==> config.mk <==
export PLATFORM = ihp-sg13g2
export DESIGN_NAME = fp_mul
export DESIGN_NICKNAME = d
export VERILOG_FILES = /design/src/rtl/fp_mul.sv
export SDC_FILE = /design/constraint.sdc
export NUM_CORES = 2
export LEC_CHECK = 0
export ABC_AREA = 1
export ABC_CLOCK_PERIOD_IN_PS = 4700
export BUFFER_PORTS_ARGS = -buffer_cell sg13g2_buf_2
export CORE_MARGIN = 24
export CORE_UTILIZATION = 25
export CTS_CLUSTER_DIAMETER = 100
export DETAILED_ROUTE_END_ITERATION = 10
export PLACE_DENSITY = 0.36
export SYNTH_ARGS = -nofsm -noshare
export SYNTH_HDL_FRONTEND = slang
export SYNTH_SLANG_ARGS = --single-unit
==> constraint.sdc <==
create_clock -name clock -period 4.7 [get_ports clock]
set_clock_uncertainty 0.2 [all_clocks]
set_input_delay 0.47 -clock clock [delete_from_list [all_inputs] [get_ports clock]]
set_output_delay 0.47 -clock clock [all_outputs]
set_load 0.1 [all_outputs]
==> src/rtl/fp_mul.sv <==
// Three-stage binary32 multiplier with a global-enable valid/ready pipe.
// Denormals flush to zero; the product is truncated (round toward zero).
module fp_mul (
  input  logic        clock,
  input  logic        reset_n,
  input  logic        in_valid,
  output logic        in_ready,
  input  logic [31:0] A_FP,
  input  logic [31:0] B_FP,
  output logic        out_valid,
  input  logic        out_ready,
  output logic [31:0] P_FP
);

  typedef struct packed {
    logic              sign;
    logic              nan;
    logic              inf;
    logic              zero;
    logic signed [9:0] e;
  } cls_t;

  logic        advance;
  logic        s1_v;
  logic        s2_v;
  cls_t        s1_c;
  cls_t        s2_c;
  logic [23:0] s1_ma;
  logic [23:0] s1_mb;
  logic [47:0] s2_p;

  logic [7:0]  ea;
  logic [7:0]  eb;
  logic [22:0] ma;
  logic [22:0] mb;
  logic        a_zero;
  logic        b_zero;
  logic        a_inf;
  logic        b_inf;
  logic        a_nan;
  logic        b_nan;
  cls_t        c_in;

  logic signed [9:0] e_n;
  logic [22:0]       m_n;
  logic [31:0]       pk;

  assign advance  = ~out_valid | out_ready;
  assign in_ready = advance;

  assign ea = A_FP[30:23];
  assign eb = B_FP[30:23];
  assign ma = A_FP[22:0];
  assign mb = B_FP[22:0];

  assign a_zero = (ea == 8'h00);
  assign b_zero = (eb == 8'h00);
  assign a_inf  = (ea == 8'hFF) && (ma == 23'h0);
  assign b_inf  = (eb == 8'hFF) && (mb == 23'h0);
  assign a_nan  = (ea == 8'hFF) && (ma != 23'h0);
  assign b_nan  = (eb == 8'hFF) && (mb != 23'h0);

  always_comb begin
    c_in      = '0;
    c_in.sign = A_FP[31] ^ B_FP[31];
    c_in.nan  = a_nan | b_nan
              | (a_inf & b_zero)
              | (a_zero & b_inf);
    c_in.inf  = a_inf | b_inf;
    c_in.zero = a_zero | b_zero;
    c_in.e    = $signed({2'b00, ea})
              + $signed({2'b00, eb})
              - 10'sd127;
  end

  // Data path carries no reset; only valid bits and P_FP do.
  always_ff @(posedge clock) begin
    if (advance) begin
      s1_c  <= c_in;
      s1_ma <= {1'b1, ma};
      s1_mb <= {1'b1, mb};
      s2_c  <= s1_c;
      s2_p  <= s1_ma * s1_mb;
    end
  end

  always_comb begin
    if (s2_p[47]) begin
      m_n = s2_p[46:24];
      e_n = s2_c.e + 10'sd1;
    end else begin
      m_n = s2_p[45:23];
      e_n = s2_c.e;
    end
  end

  always_comb begin
    if (s2_c.nan)
      pk = 32'h7FC0_0000;
    else if (s2_c.inf)
      pk = {s2_c.sign, 8'hFF, 23'h0};
    else if (s2_c.zero)
      pk = {s2_c.sign, 31'h0};
    else if (e_n >= 10'sd255)
      pk = {s2_c.sign, 8'hFF, 23'h0};
    else if (e_n <= 10'sd0)
      pk = {s2_c.sign, 31'h0};
    else
      pk = {s2_c.sign, e_n[7:0], m_n};
  end

  always_ff @(posedge clock or negedge reset_n) begin
    if (!reset_n) begin
      s1_v      <= 1'b0;
      s2_v      <= 1'b0;
      out_valid <= 1'b0;
      P_FP      <= 32'h0;
    end else if (advance) begin
      s1_v      <= in_valid;
      s2_v      <= s1_v;
      out_valid <= s2_v;
      if (s2_v)
        P_FP <= pk;
    end
  end

endmodule
==> impl_metrics.csv <==
group,metric,value,unit
timing,fin_crit_sh,92.77,%
grt,grt_use_metal2,16.31,%
grt,use_metal3,10.20,%
timing,hold_viol_final,0,
setup_path,r2r_cells,36,
grt,use_metal4,0.008236,%
timing,min_period,4.360,ns
setup_path,r2r_start,"s1_ma[3]",
synthesis,synth_area_leader_cell,"nand2_1",
die,core_area,203800,µm²
setup_path,path_buf_inv,2,
grt,grt_max_degree,17,
synthesis,syn_area_per_cell,10.82,µm²
clock_tree,cts-buffers-inserted,49,
synthesis,yosys-top-cells-area,"nand2_1 15%, xnor2_1 14%, dfrbpq_1 13%",
synthesis,ys.flop_type,"dfrbpq_1",
drt,wl_per_cell,24.91,µm
outcome,outcome,"complete, but fails checks",
layout,utilization,26.85,%
setup_path,regToRegEndpoint,"s2_p[46]",
die,start_util,25.22,%
job,drv_cap,0,
timing,drv_slew,0,
setup_path,cp_slowest_cell,"xor2_1",
timing,setup_viol,0,
clock_tree,clkTransAtPathRegs,0.02,ns
place,numPortBuffers,101,
die,fp.dieW,501.5,µm
drt,totalWireLength,127.0,mm
worst_hold_path,min_path_cells,2,
grt,grt_pass1_vias,27850,
timing,drv_fanout,1,
die,dieArea,251500,µm²
layout,diodes,0,
layout,nets,5163,
synthesis,yosysUniqueCellTypes,34,
place,gp_congestion,0.4618,
timing,fmax,229.3,MHz
layout,layout-drive-gt1-share,8.237,%
setup_path,path_class,"reg2reg",
die,io_pins,102,
synthesis,synth_top_cell_area_share,14.68,%
synthesis,yosysWarningCount,1,
die,fp-row-count,119,
setup_path,r2r_slack,0.34,ns
worst_hold_path,hp-class,"reg2reg",
place,dp_hpwl,111.3,mm
setup_path,slowest_delay,0.23,ns
clock_tree,cts_tree,"done",
synthesis,seq_area_frac_synth,12.77,%
drt,drt.antenna.violating_nets,0,
timing,tightest_slew,0.7656,ns
die,die_h,501.5,µm
drt,first_pass_iters,5,
layout,syn_to_final_growth,6.430,%
clock_tree,htreeDepth,5,
grt,grt_pass1_wl,189.9,mm
grt,grt_usage,6.490,%
setup_path,end_kind,"flip-flop",
synthesis,synth_cells,4751,
layout,postLayoutCellArea,54720,µm²
place,dpl-instance-area,51900,µm²
drt,via_per_inst,5.423,
grt,antenna_found_initial,3,
setup_path,cp.depth,36,
timing,relSlewSlack,69.47,%
setup_path,crit_top_cell,"nand2_2",
setup_path,start_kind,"flip-flop",
setup_path,crit_required,4.70,ns
drt,drc,0,
clock_tree,worst_skew_pair.late_latency,0.32,ns
die,taps,0,
timing,final.setup.tns,0,ns
clock_tree,numClockSinks,134,
grt,grt_busiest_layer,"Metal2",
drt,drt_iter0_markers,892,
synthesis,ys_ff_latch,134,
grt,overflow,0,
drt,route.vias.total,27650,
setup_path,cp_top_family,"XOR/XNOR gates",
clock_tree,cts_root_buffer,"buf_16",
setup_path,path_max_fanout,7,
worst_hold_path,min_to,"s1_c[13]",
synthesis,synth_area,51410,µm²
worst_hold_path,hold_start,"s1_c[13]",
clock_tree,clk_path_buf_depth,3,
clock_tree,hold_buffers,0,
outcome,violations,"max-fanout violations",
setup_path,critPathArrivalTime,4.36,ns
state kept, by name, summed over array words and instances, names as in the netlist:
register   flops
s2_c          14
s1_mb         23
s1_c          14
out_valid      1
s2_p          25
s1_v           1
s2_v           1
s1_ma         23
P_FP          32
how the worst max path moves through the flow:
stage	to	startpoint	slack [ns]
finish	s2_p[46]	s1_ma[3]	0.34
global route	s2_p[33]	s1_ma[9]	-0.01
CTS	s2_p[47]	s1_ma[3]	0.02
detailed placement	s2_p[43]	s1_ma[3]	0.001
global placement	s2_p[43]	s1_ma[3]	0.04
floorplan	s2_p[45]	s1_ma[6]	0.94
what timing repair did:
action	CTS	global route
gates resized for setup	0	72
endpoints found under the setup margin	0	19
setup buffers	0	36
endpoints found under the hold margin	0	0
stage by stage:
stage / setup slack (ns) / hold WS, ns / instances
floorplan: 0.9419 / 0.06568 / 4849
global placement: 0.04218 / 0.08399 / 5008
detailed placement: 0.001126 / 0.08921 / 5008
CTS: 0.01677 / 0.02388 / 5063
global route: -0.01304 / 0.01241 / 5099
finish: 0.3398 / 0.09118 / 5099
synthesized netlist by cell type (25+ instances only):
master,instances
and2_1,117
o21ai_1,196
nor2_1,385
xor2_1,436
inv_1,599
buf_1,65
buf_16,25
dfrbpq_1,134
buf_2,50
nand2b_1,131
nand3_1,203
a21o_1,85
a22oi_1,68
buf_4,35
xnor2_1,492
a21oi_1,314
buf_8,41
mux2_1,33
nand2_1,1040
nand2_2,104
nor2b_1,94
worst min-delay path, cell delays in order, from the launching register on:
cell and delay [ns]:
dfrbpq_1 0.17, nand2_1 0.04, o21ai_1 0.04
metal layers:
| metal | vias to the layer above | routed length [µm] |
|---|---|---|
| Metal5 | - | 10 |
| Metal4 | 3 | 1645 |
| Metal3 | 270 | 53300 |
| Metal2 | 12100 | 72060 |
| Metal1 | 15280 | - |
cell type report:
class                           count  area, µm²
Multi-Input combinational cell   3789      38010
Clock inverter                      6      32.66
Fill cell                       14740     149100
Inverter                          611       3358
Sequential cell                   134       6597
Timing Repair Buffer              411       3779
Tie cell                           99      718.5
Clock buffer                       49       2223
cells by family (layout without fill, tap and decap cells):
family / count (synthesis) / after routing / share of synthesized area (%)
other: 1 / 99 / 0.01412
flip-flops: 134 / 134 / 12.77
AND/OR/NAND/NOR: 2158 / 2158 / 33.71
buffers and inverters: 827 / 1077 / 13.41
XOR/XNOR: 928 / 928 / 26.20
multiplexers: 33 / 33 / 1.165
AO/OA/AOI/OAI: 670 / 670 / 12.73
cells in the final DEF (no fill, tap or decap), types with 6 or more instances in the layout:
cell type | netlist | routed
nand2_2 | 104 | 115
nand2b_1 | 131 | 131
mux2_1 | 33 | 33
a21oi_2 | 5 | 6
buf_2 | 50 | 155
buf_4 | 35 | 17
nor2b_2 | 4 | 6
xor2_1 | 436 | 436
nand3_1 | 203 | 203
nor2_1 | 385 | 383
nor2_2 | 8 | 10
inv_1 | 599 | 605
a21oi_1 | 314 | 313
nand2b_2 | 7 | 7
nand4_1 | 13 | 13
o21ai_1 | 196 | 196
nor3_1 | 13 | 13
a22oi_1 | 68 | 68
xnor2_1 | 492 | 492
nand2_1 | 1040 | 1029
buf_1 | 65 | 215
buf_8 | 41 | 24
nor4_1 | 12 | 12
tiehi | 1 | 99
dfrbpq_2 | 0 | 18
a21o_1 | 85 | 85
and2_1 | 117 | 116
nor2b_1 | 94 | 92
buf_16 | 25 | 49
nand3b_1 | 10 | 10
dfrbpq_1 | 134 | 116
or2_1 | 17 | 17
inv_2 | 11 | 11
Power is not shown: default switching activity piles up to over one toggle a cycle in this logic, so the estimate is an artifact.
